This run uses the IHP SG13G2 PDK with a modified .lib file. The gates' delay, capacitance and power values were changed, so the results differ from those of the original IHP SG13G2. The other PDK files (.lef, .gds, wire RC) are unchanged.

**src/rtl/mux_2to1.sv**
```systemverilog
// 2:1 word multiplexer for the Sobel gradient path: combinational result plus
// a registered copy with load enable and synchronous active-high reset.
module mux_2to1 #(
  parameter int unsigned            WIDTH       = 8,
  parameter logic [WIDTH-1:0]       RESET_VALUE = '0
) (
  input  logic             clk,
  input  logic             reset,
  input  logic [WIDTH-1:0] in0,
  input  logic [WIDTH-1:0] in1,
  input  logic             sel,
  input  logic             en,
  output logic [WIDTH-1:0] y,
  output logic [WIDTH-1:0] y_q
);

  // Conditional operator merges bitwise on an unknown sel, so equal inputs
  // still produce a clean value in simulation.
  always_comb begin
    y = sel ? in1 : in0;
  end

  always_ff @(posedge clk) begin
    if (reset) begin
      y_q <= RESET_VALUE;
    end else if (en) begin
      y_q <= y;
    end
  end

endmodule

```
**config.mk**
```make
export PLATFORM = ihp-sg13g2
export DESIGN_NAME = mux_2to1
export DESIGN_NICKNAME = d
export VERILOG_FILES = /design/src/rtl/mux_2to1.sv
export SDC_FILE = /design/constraint.sdc
export NUM_CORES = 1
export LEC_CHECK = 0
export BUFFER_PORTS_ARGS = -buffer_cell sg13g2_buf_2
export CORE_AREA = 20 20 83 86
export DETAILED_ROUTE_END_ITERATION = 10
export DIE_AREA = 0 0 103 106
export LIB_FILES = /design/modified/sg13g2_stdcell_typ_1p20V_25C.lib
export MAX_ROUTING_LAYER = Metal4
export SKIP_CTS_REPAIR_TIMING = 1
export SYNTH_ARGS = -nofsm -noshare
export SYNTH_HDL_FRONTEND = slang
export SYNTH_SLANG_ARGS = --single-unit
```
**constraint.sdc**
```tcl
create_clock -name clk -period 2.9 [get_ports clk]
set_clock_uncertainty 0.2 [all_clocks]
set_input_delay 0.145 -clock clk [delete_from_list [all_inputs] [get_ports clk]]
set_output_delay 0.145 -clock clk [all_outputs]
set_load 0.03 [all_outputs]
```
**ihp-sg13g2_excerpts/config.mk**
```make
# Excerpt of ihp-sg13g2/config.mk
# A value set with ?= is a default, which the design's own settings replace.
export DONT_USE_CELLS += \
sg13g2_lgcp_1 \
sg13g2_sighold \
sg13g2_slgcp_1 \
sg13g2_dfrbp_2
export CORE_MARGIN ?= 17.5
export PLACE_DENSITY ?= 0.65
export MIN_ROUTING_LAYER    ?= Metal2
export MAX_ROUTING_LAYER    ?= Metal5
```
**ihp-sg13g2_excerpts/tech.lef**
```lef
# Excerpt of ihp-sg13g2/lef/sg13g2_tech.lef
LAYER Metal2
  TYPE ROUTING ;
  DIRECTION VERTICAL ;
  PITCH 0.48 ;
  WIDTH 0.20 ;
END Metal2
LAYER Metal3
  TYPE ROUTING ;
  DIRECTION HORIZONTAL ;
  PITCH 0.42 ;
  WIDTH 0.20 ;
END Metal3
LAYER Metal4
  TYPE ROUTING ;
  DIRECTION VERTICAL ;
  PITCH 0.48 ;
  WIDTH 0.20 ;
END Metal4
LAYER Metal5
  TYPE ROUTING ;
  DIRECTION HORIZONTAL ;
  PITCH 0.42 ;
  WIDTH 0.20 ;
END Metal5
# Excerpt of ihp-sg13g2/lef/sg13g2_stdcell.lef
SITE CoreSite
  CLASS CORE ;
  SIZE 0.48 BY 3.78 ;
END CoreSite
```
**ihp-sg13g2_excerpts/setRC.tcl**
```tcl
# Excerpt of ihp-sg13g2/setRC.tcl
# Resistance in kohm and capacitance in pF, per um of wire. Final timing uses extracted values instead.
set_layer_rc -layer Metal2 -resistance 2.53519E-03 -capacitance 1.69121E-04
set_layer_rc -layer Metal3 -resistance 1.54329E-03 -capacitance 1.82832E-04
set_layer_rc -layer Metal4 -resistance 6.31424E-04 -capacitance 1.66454E-04
set_layer_rc -layer Metal5 -resistance 6.84051E-04 -capacitance 8.57431E-05
set_wire_rc -signal -resistance 2.07259E-03 -capacitance 1.73072E-04
set_wire_rc -clock -resistance 2.48603E-03 -capacitance 1.44812E-04
```
**ihp-sg13g2_excerpts/modified/cells.lib**
```liberty
/* modified .lib (not the original values) */
/* Excerpt of the modified library that the flow read. Cells: for some kinds of gate, the type with
   the most instances after synthesis of the first run. It also covers part of the worst setup path
   after synthesis of the first run. Delay tables are given for some arcs of that path, cut to the
   rows and columns near its slews and loads. Of an arc's conditions, only those that set its delay
   on the path are kept. The other tables are samples, cut to their first index points. Other cells,
   attributes and tables are omitted. */
/* /design/modified/sg13g2_stdcell_typ_1p20V_25C.lib (modified) */
library (sg13g2_stdcell_typ_1p20V_25C) {
  delay_model : table_lookup;
  capacitive_load_unit (1,pf);
  leakage_power_unit : "1pW";
  time_unit : "1ns";
  voltage_unit : "1V";
  nom_voltage : 1.2;
  power_lut_template (POWER_7x7ds1) {
    variable_1 : input_transition_time;
    variable_2 : total_output_net_capacitance;
  }
  lu_table_template (TIMING_DELAY_7x7ds1) {
    variable_1 : input_net_transition;
    variable_2 : total_output_net_capacitance;
  }
  power_lut_template (passive_POWER_7x1ds1) {
    variable_1 : input_transition_time;
  }
  cell (sg13g2_buf_16) {
    area : 45.36;
    cell_leakage_power : 2687.66;
    pin (X) {
      direction : "output";
      function : "A";
      timing () {
        related_pin : "A";
        timing_sense : positive_unate;
        timing_type : combinational;
        cell_rise (TIMING_DELAY_7x7ds1) {
          index_1 ("0.0186, 0.0966, 0.174");
          index_2 ("0.001, 0.3744");
          values ( \
            "0.0660441, 0.153332", \
            "0.11046, 0.199156", \
            "0.139271, 0.230345" \
          );
        }
      }
    }
    pin (A) {
      direction : "input";
      capacitance : 0.0170499;
      rise_capacitance : 0.0173358;
      fall_capacitance : 0.016764;
    }
  }
  cell (sg13g2_dfrbpq_1) {
    area : 48.9888;
    cell_leakage_power : 617.724;
    pin (Q) {
      direction : "output";
      function : "IQ";
      timing () {
        related_pin : "CLK";
        timing_sense : non_unate;
        timing_type : rising_edge;
        cell_rise (TIMING_DELAY_7x7ds1) {
          index_1 ("0.0186, 0.0966");
          index_2 ("0.001, 0.0234, 0.039");
          values ( \
            "0.273546, 0.387723, 0.463526", \
            "0.339295, 0.454479, 0.530485" \
          );
        }
      }
    }
    pin (CLK) {
      direction : "input";
      capacitance : 0.00318513;
      rise_capacitance : 0.00341475;
      fall_capacitance : 0.00291724;
      internal_power () {
        rise_power (passive_POWER_7x1ds1) {
          index_1 ("0.0186, 0.0966, 0.174");
          values ( \
            "0.0123724, 0.0119398, 0.0119693" \
          );
        }
      }
    }
    pin (D) {
      direction : "input";
      capacitance : 0.00163256;
      rise_capacitance : 0.00162096;
      fall_capacitance : 0.00164418;
    }
    pin (RESET_B) {
      direction : "input";
      capacitance : 0.00584966;
      rise_capacitance : 0.00586108;
      fall_capacitance : 0.00584014;
    }
    ff (IQ,IQN) {
      clear : "RESET_B'";
      clocked_on : "CLK";
      next_state : "D";
    }
  }
  cell (sg13g2_mux2_1) {
    area : 18.144;
    pin (X) {
      direction : "output";
      function : "(!S*A0)+(S*A1)";
      timing () {
        related_pin : "A1";
        timing_sense : positive_unate;
        timing_type : combinational;
        cell_fall (TIMING_DELAY_7x7ds1) {
          index_1 ("0.0186, 0.0966, 0.174");
          index_2 ("0.001, 0.0234, 0.039");
          values ( \
            "0.176528, 0.312618, 0.380899", \
            "0.234189, 0.372075, 0.440711", \
            "0.277912, 0.419667, 0.488803" \
          );
        }
      }
    }
    pin (A0) {
      direction : "input";
      capacitance : 0.00322544;
      rise_capacitance : 0.00327469;
      fall_capacitance : 0.00317617;
    }
    pin (A1) {
      direction : "input";
      capacitance : 0.00334615;
      rise_capacitance : 0.0033952;
      fall_capacitance : 0.00329709;
    }
    pin (S) {
      direction : "input";
      capacitance : 0.00585836;
      rise_capacitance : 0.00591204;
      fall_capacitance : 0.00580467;
    }
  }
  cell (sg13g2_mux2_2) {
    area : 19.9584;
    cell_leakage_power : 426.823;
    pin (X) {
      direction : "output";
      function : "(!S*A0)+(S*A1)";
      timing () {
        related_pin : "S";
        timing_sense : negative_unate;
        timing_type : combinational;
        when : "(A0 * !A1)";
        cell_fall (TIMING_DELAY_7x7ds1) {
          index_1 ("0.0186, 0.0966");
          index_2 ("0.001, 0.0468");
          values ( \
            "0.291127, 0.434168", \
            "0.351837, 0.495337" \
          );
        }
      }
      internal_power () {
        related_pin : "S";
        rise_power (POWER_7x7ds1) {
          index_1 ("0.0186, 0.0966, 0.174");
          index_2 ("0.001, 0.0468");
          values ( \
            "0.0115492, 0.012243", \
            "0.0115198, 0.0121646", \
            "0.0115727, 0.0120205" \
          );
        }
      }
    }
    pin (A0) {
      direction : "input";
      capacitance : 0.00321561;
      rise_capacitance : 0.0032614;
      fall_capacitance : 0.00316982;
    }
    pin (A1) {
      direction : "input";
      capacitance : 0.00333531;
      rise_capacitance : 0.00338126;
      fall_capacitance : 0.00328937;
    }
    pin (S) {
      direction : "input";
      capacitance : 0.00584893;
      rise_capacitance : 0.00590278;
      fall_capacitance : 0.00579507;
    }
  }
  cell (sg13g2_nor2b_1) {
    area : 9.072;
    cell_leakage_power : 256.608;
    pin (Y) {
      direction : "output";
      function : "!(A+!B_N)";
      timing () {
        related_pin : "B_N";
        timing_sense : positive_unate;
        timing_type : combinational;
        cell_fall (TIMING_DELAY_7x7ds1) {
          index_1 ("0.0186, 0.0966");
          index_2 ("0.001, 0.0234");
          values ( \
            "0.0730716, 0.14002", \
            "0.114482, 0.182894" \
          );
        }
      }
      internal_power () {
        related_pin : "B_N";
        rise_power (POWER_7x7ds1) {
          index_1 ("0.0186, 0.0966, 0.174");
          index_2 ("0.001, 0.0234");
          values ( \
            "0.00436584, 0.0045332", \
            "0.00426615, 0.00448037", \
            "0.00423278, 0.00442954" \
          );
        }
      }
    }
    pin (A) {
      direction : "input";
      capacitance : 0.00257266;
      rise_capacitance : 0.00263769;
      fall_capacitance : 0.00250763;
    }
    pin (B_N) {
      direction : "input";
      capacitance : 0.00199402;
      rise_capacitance : 0.00202059;
      fall_capacitance : 0.00196745;
    }
  }
  cell (sg13g2_tiehi) {
    area : 7.2576;
    cell_leakage_power : 89.4218;
    pin (L_HI) {
      direction : "output";
      function : "1";
    }
  }
}
```
(results with the modified .lib)
* Word-level counts from Yosys, hierarchy flattened
Index checks and enable logic that the tools add are counted.
Storage, ports and cells: word-level logic and storage cells 2, register bits after elaboration 8, output and inout port bits 16
Cells by class: multiplexer cells 1
Operator list (count):
- $mux W8 | 1

* Depth between registers and ports, before layout
Gate-level depths: netlist of the first run.
word-level depth 1, depth in mapped cells 4, mapped depth without buffers 3

* Least setup slack after synthesis of the first run
No wires, ideal clock.
kind input to register, start point in sel, end point reg y_q[0], buffers on the path 1, required time 2490 ps, arrival 983 ps, slack 1507 ps, stages 4, path through buf_16 > mux2_2 > mux2_1 > nor2b_1
Between the ends: word-level cells in the longest chain between the ends 1
RTL lines:
- from (decl) | line 11 | input logic sel,
- $mux W8 | line 20 | y = sel ? in1 : in0;
- via y[0] | line 13 | output logic [WIDTH-1:0] y,
- to (signal assigned) | line 27 | y_q <= y;
- to (decl) | line 14 | output logic [WIDTH-1:0] y_q
The timed path passes the listed nets, and every way through them passes these cells. A chain may end at the register's enable or synchronous reset.

* Final worst setup path of the first run
start point in sel, end point reg y_q[0]
Between the ends: word-level cells in the longest chain between the ends 1
RTL lines (line):
- $mux W8 | 20
No other way between the ends.

* The excerpt's cells in the synthesized netlist of the first run
Instances and area:
- dfrbpq_1 | count 8, total area 391.9 sq um
- mux2_2 | count 8, total area 159.7 sq um
- mux2_1 | count 8, total area 145.2 sq um
- nor2b_1 | count 8, total area 72.6 sq um
- buf_16 | count 1, total area 45.4 sq um
- tiehi | count 1, total area 7.3 sq um
- types not in the excerpt (1) | count 1, total area 7.3 sq um
- total | count 35, total area 829.2 sq um

* Worst setup path after synthesis of the first run, arc by arc
No wires, ideal clock.
Start of the path: kind input to register, arrival at the input port 0.1450 ns
Arc by arc:
- buf_16 | arc A -> X, edge in and out rise -> rise, input slew 0.0000 ns, load capacitance 0.0472 pF, cell delay 0.0662 ns
- mux2_2 | arc S -> X, edge in and out rise -> fall, input slew 0.0293 ns, load capacitance 0.0333 pF, cell delay 0.4004 ns
- mux2_1 | arc A1 -> X, edge in and out fall -> fall, input slew 0.1484 ns, load capacitance 0.0020 pF, cell delay 0.2695 ns
- nor2b_1 | arc B_N -> Y, edge in and out fall -> fall, input slew 0.0694 ns, load capacitance 0.0016 pF, cell delay 0.1020 ns
End of the path: arrival 0.9832 ns, required time 2.4900 ns, slack 1.5068 ns

(results with the modified .lib)
==> results of run 1 <==
-- cell usage in the layout (no fill, tap or decap) --
cell type      count
buf_2             38
mux2_2             8
mux2_1             8
nor2b_1            8
dfrbpq_1           8
tiehi              8
dlygate4sd3_1      1
-- worst max-delay path by stage --
stage	to	startpoint	slack [ns]	cells past startpoint
3_5_place_dp	y_q[4]	sel	1.40	4
6_report	y_q[0]	sel	1.61	4
4_1_cts	y_q[0]	sel	1.59	4
5_1_grt	y_q[5]	sel	1.58	4
3_3_place_gp	y_q[4]	sel	1.43	4
2_1_floorplan	y_q[0]	sel	1.51	4
-- synth_stat cells, drive strengths merged --
master   n  area [sq um]
dfrbpq   8           392
tiehi    1          7.26
buf      2          52.6
mux2    16           305
nor2b    8          72.6
-- area by class of cell --
type | count | area [sq um] | area share [%]
Timing Repair Buffer | 36 | 334 | 28.1
Clock buffer | 3 | 27.2 | 2.29
Multi-Input combinational cell | 24 | 377 | 31.8
Tie cell | 8 | 58.1 | 4.89
Sequential cell | 8 | 392 | 33.0
-- through the flow --
| stage | power (W) | util (%) | hold WS (ns) | std cells |
|---|---|---|---|---|
| finish | 0.000277 | 31.5 | 0.336 | 79 |
| floorplan | 0.000220 | - | 0.0305 | 42 |
| detailed placement | 0.000239 | 30.3 | 0.199 | 75 |
| CTS | 0.000280 | 31.1 | -0.0164 | 78 |
| global route | 0.000289 | 31.5 | 0.338 | 79 |
| global placement | 0.000238 | 30.3 | 0.198 | 75 |
-- worst register-to-register path: stages (launching register included) --
cell and delay (ns):
dfrbpq_1 0.34, mux2_1 0.22, nor2b_1 0.14
-- power breakdown --
part / switching (W) / internal, W
Sequential: 0.00000216 / 0.000175
Combinational: 0.0000303 / 0.0000277
Clock: 0.0000250 / 0.0000166
-- logic make-up (layout without fill, tap and decap cells) --
logic type	after synthesis	after routing	synth area share [%]
and+or+nand+nor	8	8	8.75
DFF	8	8	47.3
buffers and inverters	2	39	6.35
muxes	16	16	36.8
other	1	8	0.875
-- per-layer routing --
layer / wire length (um) / vias to the layer above
Metal4: 2 / 0
Metal3: 832 / 2
Metal2: 1340 / 136
Metal1: - / 206
Metal5: 0 / -
==> flow_summary.toml, run 1 <==
[finish]
biggestRegsByFlops = "y_q (8)"
n_fill_cell = 257
final_design_area_no_fill_sq_um = 1190
registers.top_by_ff_count = "y_q"
synthToLayoutAreaGrowth_pct = 43.3
diodes = 0
post_route_cells_drive_above_1_share_pct = 58.2
nets = 101
number_of_flip_flops_under_the_largest_register_name = 8

[critical_path]
critical_path.max_stage_delay_ns = 0.40
critical_path.top_delay_family = "multiplexers"
worst-r2r-setup-slack_ns = 1.78
rr_startpoint = "y_q[0]"
rr_worst_depth = 2
timing.critical_path.cells = "buf_2 -> mux2_2 -> mux2_1 -> nor2b_1"
timing.critical_path.arrival_ns = 1.08
cp.buffers_inverters = 1
timing.critical_path.from_type = "input pin"
cp_max_fo = 8
crit_path_top_delay_cell = "mux2_2"
worst-endpoint-required_ns = 2.69
crit-reg2reg-capture = "y_q[0]"
critPathKind = "input pin to flop"
end_kind = "flop"

[synth]
synth_seq_area_share_pct = 47.3
ys_warn_count = 1
synthesis.area_sq_um = 829
postSynthCellCount = 35
post_synth_num_cell_types = 7
synth_seq_cells = 8
postSynthAreaPerCell_sq_um = 23.7

[clocking]
htree_levels = 1
clk_pin_slew_ns = 0.06
cts_buffer_depth = 2
cts_root_buffer = "buf_2"
numCtsBuffers = 3
tritoncts_num_sinks = 8
tritoncts = "built"
worstSkewPairLatency_ns = 0.18

[global_route]
grt_pass1_vias = 400
grt_util_metal2_pct = 8.78
groute.usage.overall_pct = 4.11
groute.layer.metal4.usage_pct = 0
antenna_found_initial = 0
grt_overflow = 0
groute.layer.metal3.usage_pct = 3.72
grt_pass1_wl_um = 3070
pin_count_of_the_biggest_net_entering_global_routing = 9
gr-max-usage-layer = "Metal2"

[power_and_ir_drop]
leakage_nw = 259
power_per_standard_cell_area_nw_per_um2 = 233
vdd_ir_drop_max_mv = 0.848

[die]
n_tap_cell = 0
core_region_area_sq_um = 3770
die_area_sq_um = 10900
die_height_um = 106
rows = 16
chipWidth_um = 103
floorplan.initialDensity_pct = 22.0
io_pins = 36

[timing]
report.final.setup_viol = 0
setup_slack_ns = 1.61
max_freq_mhz = 775
timing.max_slew.rel_slack_pct = 93.4
worst_slew_pin_slew_ns = 0.164
finalMaxSlewViolations = 0
rsz0062_at_grt = "no"
ratio_of_final_minimum_period_to_clock_period_pct = 44.5
fanout_violations = 0
layout_min_cycle_time_ns = 1.29
hold_violations = 0
setup-tns-final_ns = 0

[run_status]
status = "finished clean"

[route]
vias = 344
drt_iter0_markers = 6
routed_vias_inst = 4.35
drt_drc_violations_left = 0
routed_wirelength_um = 2170
wl_per_cell_um = 27.5
first_pass_iters = 2
ant_nets = 0

[placed_design]
port-buffer-count = 35
detailedPlace.worstSlack_ns = 1.40
placedInstanceArea_sq_um = 1140
gp_congestion = 0.648

[flow_run]
cap_viol_max_count = 0

[min_path]
hold_path.startpoint = "en"
worstHoldPathCells = 3
min-delay-path-class = "input pin to flop"
worstHoldEndpoint = "y_q[6]"
Power figures use the tool's default switching activity.
==> run 2, diff against run 1 <==
clock period = 1.23 ns   (was 2.9 ns; I/O delays follow)
(results with the modified .lib)
==> run 2 against run 1 <==
  * Register-to-register slack worse by 1.7 ns
  * Combinational power up 140%
  * Power up 140%
  * Clock power up 130%
  * Sequential share of layout area down 0.54 points
==> flow_summary.toml, run 2 (synthesis results as in run 1) <==
[run_status]
status = "finished clean"

[finish]
nets = 103
final_design_area_no_fill_sq_um = 1210
registers.top_by_ff_count = "y_q"
biggestRegsByFlops = "y_q (8)"
synthToLayoutAreaGrowth_pct = 45.7
post_route_cells_drive_above_1_share_pct = 56.8
layout.cells.most_common = "buf_2"
multi_input_area_sq_um = 377
n_fill_cell = 257
number_of_flip_flops_under_the_largest_register_name = 8
diodes = 0
register_area_sq_um = 392

[clocking]
tritoncts_num_sinks = 8
tritoncts = "built"
clk_pin_slew_ns = 0.06
worstSkewPairLatency_ns = 0.18
numCtsBuffers = 3
cts_buffer_depth = 2
cts_root_buffer = "buf_2"
htree_levels = 1

[critical_path]
timing.critical_path.cells = "buf_4 -> mux2_2 -> mux2_1 -> nor2b_1"
critical_path.max_stage_delay_ns = 0.37
critical_path.top_delay_family = "multiplexers"
timing.critical_path.from_type = "input pin"
end_kind = "flop"
worst-endpoint-required_ns = 1.02
crit_path_top_delay_cell = "mux2_2"
cp.buffers_inverters = 1
timing.critical_path.arrival_ns = 0.93
cp_max_fo = 8
critPathKind = "input pin to flop"

[route]
detailroute.wirelength.metal4_um = 15
metal2Wirelength_um = 1330
first_pass_iters = 3
routed_vias_inst = 4.32
metal3_wirelength_um = 832
wl_per_cell_um = 26.9
drt_iter0_markers = 6
ant_nets = 0
vias = 350
drt_drc_violations_left = 0
routed_wirelength_um = 2180

[die]
die_height_um = 106
rows = 16
io_pins = 36
floorplan.initialDensity_pct = 22.0
chipWidth_um = 103
core_region_area_sq_um = 3770
die_area_sq_um = 10900
n_tap_cell = 0

[timing]
layout_min_cycle_time_ns = 1.14
hold_violations = 0
fanout_violations = 0
ratio_of_final_minimum_period_to_clock_period_pct = 92.9
rsz0062_at_grt = "no"
finalMaxSlewViolations = 0
max_freq_mhz = 876
worst_slew_pin_slew_ns = 0.162
timing.max_slew.rel_slack_pct = 93.5
report.final.setup_viol = 0

[global_route]
grt_pass1_wl_um = 3070
antenna_found_initial = 0
groute.usage.overall_pct = 4.11
grt_pass1_vias = 400
grt_overflow = 0
pin_count_of_the_biggest_net_entering_global_routing = 9

[flow_run]
cap_viol_max_count = 0

[placed_design]
port-buffer-count = 35
gp_congestion = 0.648
placedInstanceArea_sq_um = 1140

[min_path]
min-delay-path-class = "input pin to flop"

[power_and_ir_drop]
totalPowerFinal_w = 0.000655
power_per_standard_cell_area_nw_per_um2 = 542
leakage_nw = 258
vdd_ir_drop_max_mv = 1.99
==> run 2: path summary, 6_finish.rpt <==
path / from / endpoint / slack, ns / depth (start not counted)
worst min register to register: y_q[5] / y_q[5] / 0.49 / 2
worst min-delay path: en / y_q[5] / 0.25 / 3
worst max register to register: y_q[0] / y_q[0] / 0.10 / 2
worst max-delay path: sel / y_q[0] / 0.09 / 4
==> run 2: area by class of cell <==
cell class / count / share of cell area [%]
clock buffer: 3 / 2.25
multi-input combinational: 24 / 31.2
sequential: 8 / 32.4
tie: 8 / 4.80
timing repair buffer: 38 / 29.3
==> run 2: through the flow <==
stage	utilization, %	instances	setup slack [ns]	hold slack (ns)	TNS [ns]
after global placement	30.3	75	-0.156	0.115	-1.18
after floorplan	-	42	-0.0797	-0.0530	-0.637
final	32.0	81	0.0878	0.252	0
after detailed placement	30.3	75	-0.185	0.116	-1.41
after global routing	32.0	81	0.0201	0.255	0
after CTS	31.1	78	0.00387	-0.0999	0
==> run 2: worst reg2reg max path, stage delays in order, from the launching register on <==
cell and delay [ns]:
dfrbpq_1 0.34, mux2_1 0.21, nor2b_1 0.15
==> run 2: power breakdown <==
part / switching (W) / internal, W
Clock: 0.0000580 / 0.0000391
Sequential: 0.00000502 / 0.000413
Combinational: 0.0000718 / 0.0000671
Total: 0.000135 / 0.000520
==> run 2: layer usage <==
layer | global-route usage, % | vias to the layer above | part of all wire [%]
Metal1 | - | 210 | -
Metal2 | 8.78 | 136 | 61
Metal3 | 3.72 | 4 | 38
Metal4 | 0 | 0 | 0.69
Metal5 | - | - | 0
